==> src/rtl/out_buffer_if.sv <==
// Handshake and status bundle for out_buffer: 64-bit pair input side, 32-bit word output side.
interface out_buffer_if #(
  parameter int DEPTH = 16
);
  logic [63:0]             data_in;
  logic                    in_valid;
  logic                    in_ready;
  logic [31:0]             data_out;
  logic                    out_valid;
  logic                    out_ready;
  logic [$clog2(DEPTH):0]  count;
  logic                    full;
  logic                    empty;
  logic [15:0]             ovf_count;

  modport master (
    output data_in, in_valid, out_ready,
    input  in_ready, data_out, out_valid, count, full, empty, ovf_count
  );

  modport slave (
    input  data_in, in_valid, out_ready,
    output in_ready, data_out, out_valid, count, full, empty, ovf_count
  );
endinterface

==> src/rtl/out_buffer.sv <==
// FIFO of 64-bit word pairs serialized onto a 32-bit stream, high word first.
// Optional dropped-write counter enabled by defining OUT_BUFFER_OVF_CNT_EN.
module out_buffer #(
  parameter int DEPTH = 16
) (
  input  logic       clk,
  input  logic       rst,
  out_buffer_if.slave bus
);
  localparam int AW = $clog2(DEPTH);
  localparam int CW = AW + 1;
  localparam logic [CW-1:0] FULL_CNT = CW'(DEPTH);

  typedef enum logic [1:0] {IDLE, SEND_HI, SEND_LO} state_t;

  logic [63:0]   mem_q [DEPTH];
  logic [AW-1:0] wr_ptr_q, wr_ptr_d;
  logic [AW-1:0] rd_ptr_q, rd_ptr_d;
  logic [CW-1:0] count_q, count_d;
  logic [63:0]   hold_q, hold_d;
  state_t        state_q, state_d;

  logic full, empty, push, pop;
  logic [31:0] data_out;
  logic        out_valid;

  assign full  = (count_q == FULL_CNT);
  assign empty = (count_q == '0);
  // A pop in the same cycle never frees room for a write while full.
  assign push  = bus.in_valid && !full;

  always_comb begin
    state_d   = state_q;
    pop       = 1'b0;
    out_valid = 1'b0;
    data_out  = 32'h0;
    unique case (state_q)
      IDLE: begin
        if (!empty) begin
          pop     = 1'b1;
          state_d = SEND_HI;
        end
      end
      SEND_HI: begin
        out_valid = 1'b1;
        data_out  = hold_q[63:32];
        if (bus.out_ready) state_d = SEND_LO;
      end
      SEND_LO: begin
        out_valid = 1'b1;
        data_out  = hold_q[31:0];
        if (bus.out_ready) begin
          if (!empty) begin
            pop     = 1'b1;
            state_d = SEND_HI;
          end else begin
            state_d = IDLE;
          end
        end
      end
      default: state_d = IDLE;
    endcase
  end

  always_comb begin
    wr_ptr_d = push ? wr_ptr_q + AW'(1) : wr_ptr_q;
    rd_ptr_d = pop  ? rd_ptr_q + AW'(1) : rd_ptr_q;
    count_d  = count_q + CW'(push) - CW'(pop);
    hold_d   = pop ? mem_q[rd_ptr_q] : hold_q;
  end

  always_ff @(posedge clk) begin
    if (rst) begin
      wr_ptr_q <= '0;
      rd_ptr_q <= '0;
      count_q  <= '0;
      hold_q   <= '0;
      state_q  <= IDLE;
    end else begin
      wr_ptr_q <= wr_ptr_d;
      rd_ptr_q <= rd_ptr_d;
      count_q  <= count_d;
      hold_q   <= hold_d;
      state_q  <= state_d;
    end
  end

  // Storage array is not reset; reset only invalidates it through the pointers.
  always_ff @(posedge clk) begin
    if (push) mem_q[wr_ptr_q] <= bus.data_in;
  end

`ifdef OUT_BUFFER_OVF_CNT_EN
  logic [15:0] ovf_q, ovf_d;

  always_comb begin
    ovf_d = ovf_q;
    if (bus.in_valid && full && (ovf_q != 16'hFFFF)) ovf_d = ovf_q + 16'd1;
  end

  always_ff @(posedge clk) begin
    if (rst) ovf_q <= '0;
    else     ovf_q <= ovf_d;
  end

  assign bus.ovf_count = ovf_q;
`else
  assign bus.ovf_count = 16'h0000;
`endif

  assign bus.in_ready  = !full;
  assign bus.full      = full;
  assign bus.empty     = empty;
  assign bus.count     = count_q;
  assign bus.data_out  = data_out;
  assign bus.out_valid = out_valid;
endmodule
==> src/flat_wrapper.sv <==
// flat-port wrapper written by rule: the top's interface ports become plain ports
module out_buffer_flat 
#(
  parameter int DEPTH = 16
)
  (clk, rst, bus_data_in, bus_in_valid, bus_out_ready, bus_in_ready, bus_data_out, bus_out_valid, bus_count, bus_full, bus_empty, bus_ovf_count);
  out_buffer_if #(.DEPTH(DEPTH)) bus_i ();
  input  logic clk;
  input  logic rst;
  input wire logic [$bits(bus_i.data_in)-1:0] bus_data_in;
  input wire logic [$bits(bus_i.in_valid)-1:0] bus_in_valid;
  input wire logic [$bits(bus_i.out_ready)-1:0] bus_out_ready;
  output wire logic [$bits(bus_i.in_ready)-1:0] bus_in_ready;
  output wire logic [$bits(bus_i.data_out)-1:0] bus_data_out;
  output wire logic [$bits(bus_i.out_valid)-1:0] bus_out_valid;
  output wire logic [$bits(bus_i.count)-1:0] bus_count;
  output wire logic [$bits(bus_i.full)-1:0] bus_full;
  output wire logic [$bits(bus_i.empty)-1:0] bus_empty;
  output wire logic [$bits(bus_i.ovf_count)-1:0] bus_ovf_count;
  assign bus_i.data_in = bus_data_in;
  assign bus_i.in_valid = bus_in_valid;
  assign bus_i.out_ready = bus_out_ready;
  assign bus_in_ready = bus_i.in_ready;
  assign bus_data_out = bus_i.data_out;
  assign bus_out_valid = bus_i.out_valid;
  assign bus_count = bus_i.count;
  assign bus_full = bus_i.full;
  assign bus_empty = bus_i.empty;
  assign bus_ovf_count = bus_i.ovf_count;
  out_buffer #(.DEPTH(DEPTH)) u_core (.clk(clk), .rst(rst), .bus(bus_i));
endmodule
==> config.mk <==
export PLATFORM = ihp-sg13g2
export DESIGN_NAME = out_buffer_flat
export DESIGN_NICKNAME = d
export VERILOG_FILES = /design/src/rtl/out_buffer_if.sv /design/src/rtl/out_buffer.sv /design/src/flat_wrapper.sv
export SDC_FILE = /design/constraint.sdc
export NUM_CORES = 1
export LEC_CHECK = 0
export BUFFER_PORTS_ARGS = -buffer_cell sg13g2_buf_1
export CAP_MARGIN = 20
export CORE_ASPECT_RATIO = 1.1
export CORE_MARGIN = 20
export CORE_UTILIZATION = 40
export CTS_CLUSTER_DIAMETER = 200
export DETAILED_ROUTE_END_ITERATION = 8
export PLACE_DENSITY = 0.64
export SETUP_SLACK_MARGIN = 0.15
export SKIP_LAST_GASP = 1
export SLEW_MARGIN = 10
export SYNTH_ARGS = -nofsm -noshare
export SYNTH_HDL_FRONTEND = slang
export SYNTH_SLANG_ARGS = --single-unit
export TNS_END_PERCENT = 1
==> constraint.sdc <==
create_clock -name clk -period 3.07 [get_ports clk]
set_input_delay 0.921 -clock clk [delete_from_list [all_inputs] [get_ports clk]]
set_output_delay 0.921 -clock clk [all_outputs]
set_load 0.02 [all_outputs]
# Word level (Yosys, flattened, before mapping)
# Memory sizes are Yosys's and may differ from the RTL's. A register that Yosys moved wholly into a read port is not among the register bits.
# Index checks and enable logic that the tools add are counted.
dict set report classes {
  n_addsub 4
  n_eq_ne 6
  mux 12
  reduce_logical 6
}
# operator count
set ops {}
lappend ops {{32-bit case mux with 2 select lines} 1}
lappend ops {{4-bit by 1-bit adder with 4-bit output (second input constant)} 2}
lappend ops {{1-bit 2-to-1 mux} 6}
lappend ops {{2-bit 2-to-1 mux} 3}
lappend ops {{2-bit inequality test (second input constant)} 3}
lappend ops {{2-bit case mux with 3 select lines} 1}
lappend ops {{5-bit by 1-bit adder with 5-bit output} 1}
lappend ops {{5-bit == test (second input constant)} 1}
lappend ops {{5-bit zero test} 1}
lappend ops {{5-bit by 1-bit subtractor with 5-bit output} 1}
lappend ops {{3-bit AND reduction} 1}
lappend ops {{2-bit by 1-bit == test with 1-bit output (second input constant)} 1}
lappend ops {{2-bit == test (second input constant)} 1}
lappend ops {{2-bit zero test} 1}
lappend ops {{1-bit case mux with 2 select lines} 1}
lappend ops {{2-bit OR reduction} 1}
lappend ops {{1-bit logical AND} 1}
lappend ops {{1-bit zero test} 1}
dict set report totals {
  ff_bits 15
  mem_bits_rw 1024
  out_inout_bits 57
  word_cells 33
  n_memories 1
}
# name words width rd rd_clocked_by_memory_dff wr line_no
set memory_table {}
lappend memory_table {u_core.mem_q 16 64 1 1 1 out_buffer.sv:16} ;# logic [63:0] mem_q [DEPTH];

# Depth between registers and ports, before layout
# Gate-level depths: netlist of run 1.
dict set report logic_depth {
  depth_word 5
  depth_mapped 11
}

# Least setup slack after synthesis of run 1
# OpenSTA, ideal clock, no wires.
dict set report synth_path {
  path_kind {in2reg}
  start {input port bus_in_valid}
  end {memory u_core.mem_q[14][13]}
  setup_time_ns 0.122
  t_arrival_ns 1.787
  setup_slack_ns 1.161
  stages 8
  path_cell_list {o21ai_1 > buf_8 > nor3_2 > nor2b_1 > buf_8 > buf_16 > buf_16 > mux2_1}
}
dict set report synth_between {
  elab_chain_len 3
}
# element line_no
set synth_rtl {}
lappend synth_rtl {{start: declaration} flat_wrapper.sv:11} ;# input wire logic [$bits(bus_i.in_valid)-1:0] bus_in_valid;
lappend synth_rtl {{1-bit logical AND} out_buffer.sv:30} ;# assign push = bus.in_valid && !full;
lappend synth_rtl {{1-bit 2-to-1 mux} out_buffer.sv:90} ;# if (push) mem_q[wr_ptr_q] <= bus.data_in;
lappend synth_rtl {{1-bit 2-to-1 mux (implied by the code)} out_buffer.sv:90}
lappend synth_rtl {{end: declaration} out_buffer.sv:16}
# No other way between the ends.

# Worst setup path in the final report of run 1
dict set report layout_path {
  start {register u_core.state_q[0]}
  end {output port bus_data_out[26]}
}
dict set report layout_between {
  elab_chain_len 2
  word_cells_on_any_way 3
}
# element line_no
set layout_rtl {}
lappend layout_rtl {{start: declaration} out_buffer.sv:21} ;# state_t state_q, state_d;
lappend layout_rtl {{start signal: assignment} out_buffer.sv:84} ;# state_q <= state_d;
lappend layout_rtl {{2-bit == test / 2-bit by 1-bit == test with 1-bit output (equally long branches)} out_buffer.sv:37} ;# unique case (state_q)
lappend layout_rtl {{32-bit case mux with 2 select lines *} out_buffer.sv:37}
lappend layout_rtl {{end: declaration} flat_wrapper.sv:14} ;# output wire logic [$bits(bus_i.data_out)-1:0] bus_data_out;
# Every way passes the cells marked *; elsewhere a longest branch is shown, timed or not.

==> impl_table.tex, run 1 <==
\begin{tabular}{lr}
\hline
Metric & Value \\
\hline
\multicolumn{2}{l}{\textbf{Status}} \\
\quad Run status & complete, but fails checks \\
\quad Violated checks & fanout limit \\
\multicolumn{2}{l}{\textbf{Floorplan}} \\
\quad Top Ports & 125 \\
\quad Number of well taps & 0 \\
\quad Area of the die & 273,000 um\^{}2 \\
\quad Row count & 133 \\
\quad Effective utilization at floorplan & around 40\% \\
\quad Placeable core area & between 200,000 and 250,000 um\^{}2 \\
\quad Die boundary width & 500 um \\
\quad Chip Height & about 550 um \\
\multicolumn{2}{l}{\textbf{Critical path}} \\
\quad R2r worst-path depth & 8 \\
\quad CP required & $\sim$2.2 ns \\
\quad Arr. time, crit path & roughly 1.8 ns \\
\quad Setup crit end kind & output pin \\
\quad Setup slack of the most critical reg-to-reg path & 0.87 ns \\
\quad Maximum net fanout on the critical path & 8 \\
\quad Kind of critical path & reg -> out \\
\quad Category of the worst setup path launch point & register \\
\multicolumn{2}{l}{\textbf{Synthesis}} \\
\quad Yosys warning count & 1 \\
\quad Post-synthesis area per instance & between 20 and 30 um\^{}2 \\
\quad Post-Synthesis Cells & 3,271 \\
\quad Share of the synthesized area in compound gates (AO/OA/AOI/OAI) & 1.28\% \\
\quad Summed instance area of the synthesized netlist & a little over 90,000 um\^{}2 \\
\quad Most common cell in the synthesized netlist & mux2\_1 \\
\quad Post-synth cell types & 36 \\
\quad Dominant combinational cell family by area after synthesis & multiplexers \\
\quad Top post-synthesis cells by count & mux2\_1, dfrbpq\_1, mux4\_1 \\
\quad Synth area leader & dfrbpq\_1 \\
\quad Fraction of synthesized cell area taken by the top area cell type & 58.1\% \\
\quad Top cells by area, synth & dfrbpq\_1, mux2\_1, mux4\_1 \\
\quad Simple-gate portion of the synthesized area & 1.81\% \\
\quad Register bit count reported by yosys & between 1,000 and 1,500 \\
\quad XOR/XNOR Fraction of Synth Area & 0.140\% \\
\quad Share of synthesized area occupied by flip-flops and latches & 58.1\% \\
\quad Multiplexer fraction of the synthesized cell area & 33.0\% \\
\quad Most used flip-flop cell after synthesis & dfrbpq\_1 \\
\multicolumn{2}{l}{\textbf{Pwr}} \\
\quad Clock share of power & 32.5\% \\
\quad Switching share of total power & roughly 19\% \\
\quad Switching power summed over all nets & 7.94 mW \\
\quad Internal power contribution & around 35 mW \\
\quad Part of the total power dissipated in combinational logic & 13.9\% \\
\quad Register share of total power & a little over half \\
\quad Leak pwr & 8360 nW \\
\quad Cell area power density & 390 nW/um\^{}2 \\
\quad Worst VDD drop & between 0.015 and 0.02 V \\
\multicolumn{2}{l}{\textbf{Hold path}} \\
\quad Hold depth & 1 \\
\quad Class of the tightest hold or removal check & reg -> reg \\
\multicolumn{2}{l}{\textbf{Timing}} \\
\quad Final setup slack of the worst path & roughly 0.30 ns \\
\quad TNS Setup & 0 ns \\
\quad Pins over their fanout limit & 1 \\
\quad Final slew viol count & 0 \\
\quad Slew HR & around four fifths \\
\quad Tmin final & approximately 2.8 ns \\
\quad Endpoints failing hold & 0 \\
\quad Transition at the pin with the smallest max-transition slack & approximately 0.48 ns \\
\quad Setup Skew & 0.0146 ns \\
\quad Unrepaired setup endpoints after global routing & true \\
\quad Achievable Freq & 0.362 GHz \\
\quad Final setup viols & 0 \\
\quad Fraction of the cycle the final worst path needs & roughly nine tenths \\
\multicolumn{2}{l}{\textbf{Clock network}} \\
\quad Reg clk slew, reported paths & 0.03 ns \\
\quad Number of buffers on the longest clock path & 4 \\
\quad Number of buffers inserted for hold repair after clock tree synthesis & 0 \\
\quad Number of post-CTS setup repair buffers & 0 \\
\quad CTS H-tree lvls & 5 \\
\quad Clock buffer count from CTS & $\sim$190 \\
\quad Clock tree from TritonCTS & built \\
\quad Number of gates given a new drive strength after cts & 0 \\
\quad Worst-Skew Late Latency & around 0.43 ns \\
\quad CTS Root Buffer Type & buf\_16 \\
\quad CTS sink cnt & 1,103 \\
\multicolumn{2}{l}{\textbf{Detailed routing}} \\
\quad WL final & 174 mm \\
\quad First-pass iteration count of the detailed router & 4 \\
\quad Number of nets with antenna violations after detailed routing & 0 \\
\quad Wire length per cell after detailed routing & 36.5 um \\
\quad Per-cell via count in the routed design & 5.92 \\
\quad Number of DRC markers after the initial detailed-route iteration & 1,027 \\
\quad Vias after detailed routing & 28,300 \\
\quad DRC viols & 0 \\
\multicolumn{2}{l}{\textbf{Global routing}} \\
\quad Maximum number of pins on one net before global-route repair & 17 \\
\quad Remaining global-route overflow & 0 \\
\quad Via count of the first global-routing pass & 31,500 \\
\quad Initial antenna violation count & 5 \\
\quad All-Layer GR Usage & under 10\% \\
\quad Wire length of the first global-routing pass & roughly 260 mm \\
\multicolumn{2}{l}{\textbf{Layout}} \\
\quad Multi-input gate area & 33,700 um\^{}2 \\
\quad Fraction of final layout cells sized beyond drive strength 1 & 6.66\% \\
\quad Filler cells & 12,300 \\
\quad Number of inserted diodes & 0 \\
\quad Signed area change from the synthesized netlist to the final layout & 17.9\% \\
\quad Layout net count & 4,832 \\
\quad FF+latch area & 54,000 um\^{}2 \\
\quad Utilization of the core after routing & 47.5\% \\
\multicolumn{2}{l}{\textbf{Place}} \\
\quad Number of buffers inserted by port buffering & roughly 110 \\
\quad Pre-CTS WS & just under 0.3 ns \\
\quad HPWL after DPL & 129 mm \\
\quad Routability congestion estimate from global placement & 0.495 \\
\multicolumn{2}{l}{\textbf{Run}} \\
\quad Maximum capacitance violations & 0 \\
\hline
\end{tabular}
==> worst max-delay path, stage by stage, from the launching register on <==
cell,delay (ns)
dfrbpq_1,0.21
nor2b_1,0.27
buf_1,0.20
buf_1,0.21
buf_1,0.16
a22oi_1,0.16
inv_1,0.08
buf_1,0.14
==> logic make-up (layout without fill, tap and decap cells) <==
| kind of cell | after synthesis | count (layout) |
|---|---|---|
| AND/OR/NAND/NOR | 205 | 205 |
| AO/OA/AOI/OAI | 111 | 111 |
| other | 2 | 1119 |
| multiplexers | 1411 | 1411 |
| buffers and inverters | 430 | 815 |
| flip-flops | 1103 | 1103 |
| XOR/XNOR | 9 | 9 |
==> path summary, 6_finish.rpt <==
check,start,to
setup / recovery,u_core.state_q[0],bus_data_out[26]
hold / removal,u_core.mem_q[2][39],u_core.mem_q[2][39]
setup reg to reg,u_core.bus.count[3],u_core.mem_q[6][11]
hold reg to reg,u_core.mem_q[2][39],u_core.mem_q[2][39]
==> metal layers <==
metal	vias to the layer above	routed length, um	GRT usage (%)
Metal5	-	76	0
Metal4	12	1350	0.0167
Metal3	205	82700	14.3
Metal2	13100	90000	18.9
Metal1	15000	-	-
==> power groups by stage <==
stage / Combinational [mW] / Sequential, mW / Clock [mW]
floorplan: 4.95 / 22.6 / 0
global placement: 5.91 / 23.1 / 0
detailed placement: 5.94 / 23.1 / 0
CTS: 5.98 / 23.0 / 14.0
global route: 6.38 / 23.1 / 14.5
finish: 5.95 / 22.9 / 13.9
==> per-stage QoR <==
step / cell area (um^2) / power [mW] / instances / hold slack, ns
floorplan: 101000 / 27.5 / 4388 / 0.299
global placement: 101000 / 29.0 / 4574 / 0.308
detailed placement: 101000 / 29.1 / 4575 / 0.309
CTS: 110000 / 42.9 / 4773 / 0.317
global route: 110000 / 44.0 / 4773 / 0.321
finish: 110000 / 42.8 / 4773 / 0.313
==> sequential cells by signal (all words and copies together) (netlist names) <==
name	flops
u_core.bus.count	5
u_core.hold_q	64
u_core.mem_q	1024
u_core.rd_ptr_q	4
u_core.state_q	2
u_core.wr_ptr_q	4
==> cell usage in the layout (no fill, tap or decap), types with 22 or more instances in the layout <==
cell type  instances
inv_1             42
a22oi_1           96
buf_16           197
nand2_1          131
nor2_1            22
mux4_1           256
dfrbpq_1        1103
mux2_1          1155
buf_4             34
tiehi           1103
buf_1            471
buf_2             63
==> cell type report <==
class	count	area share (%)
Multi-Input combinational cell	1736	30.7
Timing Repair Buffer	576	4.26
Clock buffer	197	8.15
Tie cell	1119	7.40
Sequential cell	1103	49.3
Inverter	41	0.203
Clock inverter	1	0.00496
Power figures use the tool's default switching activity.
==> inputs of run 2 (changes only) <==
--- a/config.mk
+++ b/config.mk
@@ -7,12 +7,14 @@
 export LEC_CHECK = 0
 export BUFFER_PORTS_ARGS = -buffer_cell sg13g2_buf_1
 export CAP_MARGIN = 20
+export CELL_PAD_IN_SITES_DETAIL_PLACEMENT = 0
+export CELL_PAD_IN_SITES_GLOBAL_PLACEMENT = 1
 export CORE_ASPECT_RATIO = 1.1
 export CORE_MARGIN = 20
 export CORE_UTILIZATION = 40
 export CTS_CLUSTER_DIAMETER = 200
 export DETAILED_ROUTE_END_ITERATION = 8
-export PLACE_DENSITY = 0.64
+export PLACE_DENSITY = 0.7
 export SETUP_SLACK_MARGIN = 0.15
 export SKIP_LAST_GASP = 1
 export SLEW_MARGIN = 10
==> impl_table.tex, run 2 (synthesis results as in run 1) <==
\begin{tabular}{lr}
\hline
Metric & Value \\
\hline
\multicolumn{2}{l}{\textbf{Status}} \\
\quad Run status & complete, but fails checks (unchanged) \\
\quad Violated checks & fanout limit (unchanged) \\
\multicolumn{2}{l}{\textbf{Layout}} \\
\quad Post-route design area & 110,000 um\^{}2 (about the same) \\
\quad Multi-input gate area & 33,700 um\^{}2 (unchanged) \\
\quad Leading cell types in the layout, fill and taps excluded & mux2\_1, dfrbpq\_1, tiehi (unchanged) \\
\quad Utilization of the core after routing & 47.5\% (about the same) \\
\quad FF+latch area & 54,000 um\^{}2 (unchanged) \\
\quad Signed area change from the synthesized netlist to the final layout & 18.0\% (was 17.9\%) \\
\quad Fraction of final layout cells sized beyond drive strength 1 & 6.43\% (was 6.66\%) \\
\quad Layout net count & 4,846 (was 4,832) \\
\quad Most frequent standard cell in the layout excluding fill and tap cells & mux2\_1 (unchanged) \\
\quad Post-Layout Cell Count & 4,790 (was 4,773) \\
\quad Largest register FFs & 1,024 (unchanged) \\
\quad Register with the most flip-flops & u\_core.mem\_q (unchanged) \\
\quad Filler cells & 12,400 (was 12,300) \\
\multicolumn{2}{l}{\textbf{Global routing}} \\
\quad Maximum number of pins on one net before global-route repair & 17 (unchanged) \\
\quad All-Layer GR Usage & 8.31\% (was 8.19\%) \\
\quad Wire length of the first global-routing pass & 259 mm (was 256 mm) \\
\quad Via count of the first global-routing pass & 31,600 (was 31,500) \\
\quad Remaining global-route overflow & 0 (unchanged) \\
\quad Initial antenna violation count & 3 (was 5) \\
\multicolumn{2}{l}{\textbf{Floorplan}} \\
\quad Row count & 133 (unchanged) \\
\quad Die boundary width & 500 um (unchanged) \\
\quad Top Ports & 125 (unchanged) \\
\quad Number of well taps & 0 (unchanged) \\
\quad Area of the die & 273,000 um\^{}2 (unchanged) \\
\quad Chip Height & 546 um (unchanged) \\
\quad Effective utilization at floorplan & 40.3\% (unchanged) \\
\quad Placeable core area & 231,000 um\^{}2 (unchanged) \\
\multicolumn{2}{l}{\textbf{Pwr}} \\
\quad Worst VDD drop & 0.00546 V (was 0.0155 V) \\
\quad Leak pwr & 8350 nW (was 8360 nW) \\
\quad Pwr Total & 42.8 mW (about the same) \\
\quad Cell area power density & 390 nW/um\^{}2 (about the same) \\
\multicolumn{2}{l}{\textbf{Place}} \\
\quad Number of buffers inserted by port buffering & 108 (unchanged) \\
\quad Instance area after placement & 101,000 um\^{}2 (about the same) \\
\quad Number of placed cells counting well taps & 4,589 (was 4,575) \\
\quad HPWL after DPL & 133 mm (was 129 mm) \\
\quad Routability congestion estimate from global placement & 0.495 (about the same) \\
\multicolumn{2}{l}{\textbf{Timing}} \\
\quad Final slew viol count & 0 (unchanged) \\
\quad Achievable Freq & 0.369 GHz (was 0.362 GHz) \\
\quad Slew HR & 82.7\% (was 81.0\%) \\
\quad Final setup viols & 0 (unchanged) \\
\quad Fraction of the cycle the final worst path needs & 88.2\% (was 90.1\%) \\
\quad Pins over their fanout limit & 2 (was 1) \\
\quad TNS Setup & 0 ns (unchanged) \\
\quad Unrepaired setup endpoints after global routing & false (was true) \\
\quad Tmin final & 2.71 ns (was 2.77 ns) \\
\quad Transition at the pin with the smallest max-transition slack & 0.433 ns (was 0.477 ns) \\
\quad Endpoints failing hold & 0 (unchanged) \\
\quad Setup Skew & 0.0164 ns (was 0.0146 ns) \\
\multicolumn{2}{l}{\textbf{Detailed routing}} \\
\quad Per-cell via count in the routed design & 5.85 (was 5.92) \\
\quad WL final & 177 mm (was 174 mm) \\
\quad Number of nets with antenna violations after detailed routing & 0 (unchanged) \\
\quad Wire length per cell after detailed routing & 37.0 um (was 36.5 um) \\
\quad Vias after detailed routing & 28,000 (was 28,300) \\
\quad First-pass iteration count of the detailed router & 5 (was 4) \\
\quad DRC viols & 0 (unchanged) \\
\quad Number of DRC markers after the initial detailed-route iteration & 944 (was 1,027) \\
\multicolumn{2}{l}{\textbf{Critical path}} \\
\quad Category of the worst setup path launch point & register (unchanged) \\
\quad End of the worst register-to-register path & u\_core.mem\_q[0][46] (was u\_core.mem\_q[6][11]) \\
\quad Peak per-stage delay on the critical path & 0.34 ns (was 0.27 ns) \\
\quad Critical-path cell with the highest stage delay & nor2b\_1 (unchanged) \\
\quad Maximum net fanout on the critical path & 8 (unchanged) \\
\quad Kind of critical path & reg -> out (unchanged) \\
\quad Most frequent CP cell & buf\_1 (unchanged) \\
\quad Arr. time, crit path & 1.79 ns (was 1.84 ns) \\
\quad Setup slack of the most critical reg-to-reg path & 0.95 ns (was 0.87 ns) \\
\quad Reg-to-Reg Start & u\_core.bus.count[3] (unchanged) \\
\quad Setup crit end kind & output pin (unchanged) \\
\quad Crit-path cells & nor2b\_1 -> buf\_1 -> buf\_1 -> a22oi\_1 -> inv\_1 -> buf\_1 (was nor2b\_1 -> buf\_1 -> buf\_1 -> buf\_1 -> a22oi\_1 -> inv\_1 -> buf\_1) \\
\quad CP required & 2.15 ns (about the same) \\
\quad R2r worst-path depth & 7 (was 8) \\
\multicolumn{2}{l}{\textbf{Clock network}} \\
\quad Clock tree from TritonCTS & built (unchanged) \\
\quad Number of buffers on the longest clock path & 4 (unchanged) \\
\quad Worst-Skew Late Latency & 0.43 ns (about the same) \\
\quad CTS H-tree lvls & 5 (unchanged) \\
\quad Clock buffer count from CTS & 187 (unchanged) \\
\quad CTS sink cnt & 1,103 (unchanged) \\
\quad Reg clk slew, reported paths & 0.03 ns (about the same) \\
\quad CTS Root Buffer Type & buf\_16 (unchanged) \\
\quad Number of post-CTS setup repair buffers & 0 (unchanged) \\
\multicolumn{2}{l}{\textbf{Hold path}} \\
\quad Hold Path Origin & u\_core.mem\_q[3][42] (was u\_core.mem\_q[2][39]) \\
\quad Class of the tightest hold or removal check & reg -> reg (unchanged) \\
\quad Hold depth & 1 (unchanged) \\
\quad WHS Endpoint & u\_core.mem\_q[3][42] (was u\_core.mem\_q[2][39]) \\
\multicolumn{2}{l}{\textbf{Run}} \\
\quad Maximum capacitance violations & 0 (unchanged) \\
\hline
\end{tabular}
[run 2: worst max path at each step]
stage                            startpoint                    to  cells after the start  slack, ns
final                     u_core.state_q[0]      bus_data_out[27]                      6       0.36
after global routing      u_core.state_q[0]      bus_data_out[27]                      6       0.17
after CTS                 u_core.state_q[1]      bus_data_out[24]                      7       0.25
after detailed placement       bus_in_valid  u_core.mem_q[14][57]                      7       0.25
after global placement         bus_in_valid  u_core.mem_q[14][60]                      7       0.29
after floorplan                bus_in_valid  u_core.mem_q[14][13]                      8       1.16
[run 2: per-layer routing]
| metal | vias up | GRT usage (%) | wire length, um |
|---|---|---|---|
| Metal4 | 8 | 0.0744 | 1440 |
| Metal2 | 12900 | 18.9 | 89800 |
| Metal3 | 158 | 14.7 | 85700 |
| Metal1 | 15000 | - | - |
| Metal5 | - | 0 | 38 |
[run 2: timing repair]
action                     in CTS  in global routing
gates resized for setup         0                  1
setup endpoints to repair       0                  6
hold buffers                    0                  0
[run 2: worst max-delay path: cells and delay by family, from the launching register on]
kind                   cells  cell delay, ns
AND/OR/NAND/NOR            1            0.34
AO/OA/AOI/OAI              1            0.17
flip-flops                 1            0.20
buffers and inverters      4            0.67
[run 2: layout make-up]
| type | instances | area share, % |
|---|---|---|
| antenna | 3 | 0.0149 |
| clock buffer | 197 | 8.14 |
| clock inverter | 1 | 0.00496 |
| inverter | 41 | 0.203 |
| multi-input combinational | 1736 | 30.7 |
| sequential | 1103 | 49.2 |
| tie | 1119 | 7.40 |
| timing repair buffer | 590 | 4.27 |
[run 2: stage by stage]
stage | worst slack (ns) | hold slack (ns)
final | 0.363 | 0.313
after global routing | 0.172 | 0.320
after CTS | 0.248 | 0.317
after detailed placement | 0.251 | 0.309
after global placement | 0.287 | 0.308
after floorplan | 1.16 | 0.299
[run 2: where the power goes]
| group | total (mW) | switching, mW | internal [mW] |
|---|---|---|---|
| clock | 13.9 | 4.55 | 9.33 |
| sequential | 22.9 | 0.962 | 22.0 |
| combinational | 5.92 | 2.42 | 3.50 |
==> inputs of run 3 (changes only) <==
--- a/config.mk
+++ b/config.mk
@@ -11,10 +11,10 @@
 export CELL_PAD_IN_SITES_GLOBAL_PLACEMENT = 1
 export CORE_ASPECT_RATIO = 1.1
 export CORE_MARGIN = 20
-export CORE_UTILIZATION = 40
+export CORE_UTILIZATION = 25
 export CTS_CLUSTER_DIAMETER = 200
 export DETAILED_ROUTE_END_ITERATION = 8
-export PLACE_DENSITY = 0.7
+export PLACE_DENSITY = 0.41
 export SETUP_SLACK_MARGIN = 0.15
 export SKIP_LAST_GASP = 1
 export SLEW_MARGIN = 10
==> constraint.sdc (replaced) <==
create_clock -name clk -period 3.07 [get_ports clk]
set_input_delay 0.921 -clock clk [delete_from_list [all_inputs] [get_ports clk]]
set_output_delay 0.921 -clock clk [all_outputs]
set_load 0.05 [all_outputs]
==> impl_table.tex, run 3 (synthesis results as in run 1) <==
\begin{tabular}{lr}
\hline
Metric & Value \\
\hline
\multicolumn{2}{l}{\textbf{Detailed routing}} \\
\quad Vias after detailed routing & 28,200 (was 28,000) \\
\quad Number of nets with antenna violations after detailed routing & 0 (unchanged) \\
\quad DRC viols & 0 (unchanged) \\
\quad Amount of wire on Metal4 after detailed routing & 1.06 mm (was 1.44 mm) \\
\quad First-pass iteration count of the detailed router & 4 (was 5) \\
\quad Number of DRC markers after the initial detailed-route iteration & 942 (was 944) \\
\quad Per-cell via count in the routed design & 5.88 (was 5.85) \\
\quad Routed wire length on Metal3 & 104 mm (was 85.7 mm) \\
\quad WL final & 219 mm (was 177 mm) \\
\quad Metal2 WL & 114 mm (was 89.8 mm) \\
\quad Wire length per cell after detailed routing & 45.6 um (was 37.0 um) \\
\multicolumn{2}{l}{\textbf{Global routing}} \\
\quad Maximum number of pins on one net before global-route repair & 17 (unchanged) \\
\quad Initial antenna violation count & 9 (was 3) \\
\quad Wire length of the first global-routing pass & 304 mm (was 259 mm) \\
\quad All-Layer GR Usage & 6.64\% (was 8.31\%) \\
\quad Via count of the first global-routing pass & 32,400 (was 31,600) \\
\quad Remaining global-route overflow & 0 (unchanged) \\
\multicolumn{2}{l}{\textbf{Timing}} \\
\quad Fraction of the cycle the final worst path needs & 84.9\% (was 88.2\%) \\
\quad Slew HR & 80.2\% (was 82.7\%) \\
\quad Unrepaired setup endpoints after global routing & false (unchanged) \\
\quad TNS Setup & 0 ns (unchanged) \\
\quad Final worst hold slack & 0.314 ns (was 0.313 ns) \\
\quad Final setup viols & 0 (unchanged) \\
\quad Endpoints failing hold & 0 (unchanged) \\
\quad Achievable Freq & 0.384 GHz (was 0.369 GHz) \\
\quad Pins over their fanout limit & 2 (unchanged) \\
\quad Final setup slack of the worst path & 0.464 ns (was 0.363 ns) \\
\quad Final slew viol count & 0 (unchanged) \\
\quad Tmin final & 2.61 ns (was 2.71 ns) \\
\quad Setup Skew & 0.0271 ns (was 0.0164 ns) \\
\quad Transition at the pin with the smallest max-transition slack & 0.496 ns (was 0.433 ns) \\
\multicolumn{2}{l}{\textbf{Clock network}} \\
\quad CTS H-tree lvls & 5 (unchanged) \\
\quad Clock tree from TritonCTS & built (unchanged) \\
\quad CTS Root Buffer Type & buf\_16 (unchanged) \\
\quad Worst-Skew Late Latency & 0.45 ns (was 0.43 ns) \\
\quad Number of buffers inserted for hold repair after clock tree synthesis & 0 (unchanged) \\
\quad Number of buffers on the longest clock path & 4 (unchanged) \\
\quad CTS sink cnt & 1,103 (unchanged) \\
\quad Clock buffer count from CTS & 187 (unchanged) \\
\quad Number of post-CTS setup repair buffers & 0 (unchanged) \\
\quad Reg clk slew, reported paths & 0.03 ns (about the same) \\
\multicolumn{2}{l}{\textbf{Pwr}} \\
\quad Cell area power density & 395 nW/um\^{}2 (was 390 nW/um\^{}2) \\
\quad Leak pwr & 16,900 nW (was 8350 nW) \\
\quad Worst VDD drop & 0.0125 V (was 0.00546 V) \\
\quad Pwr Total & 43.6 mW (was 42.8 mW) \\
\multicolumn{2}{l}{\textbf{Place}} \\
\quad Number of buffers inserted by port buffering & 108 (unchanged) \\
\quad Instance area after placement & 101,000 um\^{}2 (about the same) \\
\quad Routability congestion estimate from global placement & 0.470 (was 0.495) \\
\quad Number of placed cells counting well taps & 4,602 (was 4,589) \\
\quad HPWL after DPL & 163 mm (was 133 mm) \\
\quad Pre-CTS WS & 0.356 ns (was 0.251 ns) \\
\multicolumn{2}{l}{\textbf{Status}} \\
\quad Violated checks & fanout limit (unchanged) \\
\quad Run status & complete, but fails checks (unchanged) \\
\multicolumn{2}{l}{\textbf{Layout}} \\
\quad Layout net count & 4,859 (was 4,846) \\
\quad Largest register FFs & 1,024 (unchanged) \\
\quad Most frequent standard cell in the layout excluding fill and tap cells & mux2\_1 (unchanged) \\
\quad Utilization of the core after routing & 29.9\% (was 47.5\%) \\
\quad Register with the most flip-flops & u\_core.mem\_q (unchanged) \\
\quad Signed area change from the synthesized netlist to the final layout & 18.6\% (was 18.0\%) \\
\quad Leading cell types in the layout, fill and taps excluded & mux2\_1, dfrbpq\_1, tiehi (unchanged) \\
\quad Fraction of final layout cells sized beyond drive strength 1 & 7.96\% (was 6.43\%) \\
\quad Post-Layout Cell Count & 4,801 (was 4,790) \\
\quad Post-route design area & 110,000 um\^{}2 (about the same) \\
\quad Filler cells & 23,500 (was 12,400) \\
\multicolumn{2}{l}{\textbf{Floorplan}} \\
\quad Effective utilization at floorplan & 25.2\% (was 40.3\%) \\
\quad Die boundary width & 622 um (was 500 um) \\
\quad Top Ports & 125 (unchanged) \\
\quad Row count & 168 (was 133) \\
\quad Chip Height & 680 um (was 546 um) \\
\quad Area of the die & 423,000 um\^{}2 (was 273,000 um\^{}2) \\
\quad Placeable core area & 369,000 um\^{}2 (was 231,000 um\^{}2) \\
\quad Number of well taps & 0 (unchanged) \\
\multicolumn{2}{l}{\textbf{Critical path}} \\
\quad Setup slack of the most critical reg-to-reg path & 0.87 ns (was 0.95 ns) \\
\quad Category of the worst setup path launch point & register (unchanged) \\
\quad Setup crit end kind & output pin (unchanged) \\
\quad CP required & 2.15 ns (about the same) \\
\quad Maximum net fanout on the critical path & 8 (unchanged) \\
\quad End of the worst register-to-register path & u\_core.mem\_q[2][50] (was u\_core.mem\_q[0][46]) \\
\quad Reg-to-Reg Start & u\_core.bus.count[2] (was u\_core.bus.count[3]) \\
\quad Arr. time, crit path & 1.68 ns (was 1.79 ns) \\
\quad Kind of critical path & reg -> out (unchanged) \\
\quad R2r worst-path depth & 7 (unchanged) \\
\multicolumn{2}{l}{\textbf{Run}} \\
\quad Maximum capacitance violations & 0 (unchanged) \\
\multicolumn{2}{l}{\textbf{Hold path}} \\
\quad WHS Endpoint & u\_core.mem\_q[13][0] (was u\_core.mem\_q[3][42]) \\
\quad Hold Path Origin & u\_core.mem\_q[13][0] (was u\_core.mem\_q[3][42]) \\
\quad Class of the tightest hold or removal check & reg -> reg (unchanged) \\
\quad Hold depth & 1 (unchanged) \\
\hline
\end{tabular}
==> run 3: area by class of cell <==
| cell class | count | area (um^2) | share of cell area [%] |
|---|---|---|---|
| sequential | 1103 | 54000 | 49.0 |
| multi-input combinational | 1736 | 33700 | 30.6 |
| clock buffer | 197 | 8940 | 8.10 |
| tie | 1119 | 8120 | 7.36 |
| timing repair buffer | 603 | 5310 | 4.81 |
| inverter | 41 | 223 | 0.202 |
| clock inverter | 1 | 5.44 | 0.00493 |
| antenna | 1 | 5.44 | 0.00493 |
==> run 3: repair_timing <==
action / in CTS / in global routing
endpoints found under the setup margin: 20 / 27
pin swaps: 0 / 5
hold endpoints to repair: 0 / 0
gates resized for setup: 2 / 12
==> run 3: worst max-delay path, stage by stage, from the launching register on <==
cell	delay, ns
dfrbpq_1	0.18
buf_1	0.15
nor2b_1	0.14
buf_4	0.16
buf_2	0.14
buf_2	0.13
a22oi_1	0.12
inv_1	0.07
buf_2	0.15
==> run 3: how the worst max path moves through the flow <==
stage	slack, ns	end	from	cells after the start
after detailed placement	0.36	u_core.mem_q[2][50]	bus_in_valid	7
after CTS	0.11	bus_data_out[31]	u_core.state_q[0]	8
after global routing	0.17	bus_data_out[2]	u_core.state_q[1]	7
final	0.46	bus_data_out[31]	u_core.state_q[0]	8
after global placement	0.35	u_core.mem_q[2][50]	bus_in_valid	7
after floorplan	0.71	bus_in_ready	u_core.bus.count[3]	5
==> run 3: where the power goes <==
part / switching, mW / internal [mW]
clock: 4.85 / 9.34
combinational: 2.88 / 3.62
sequential: 0.956 / 22.0
total: 8.69 / 34.9
==> run 3: layer usage <==
metal   GRT usage [%]  share of wire (%)
Metal2           15.3                 52
Metal3           11.6                 48
Metal4              0               0.48
Metal5              0              0.033
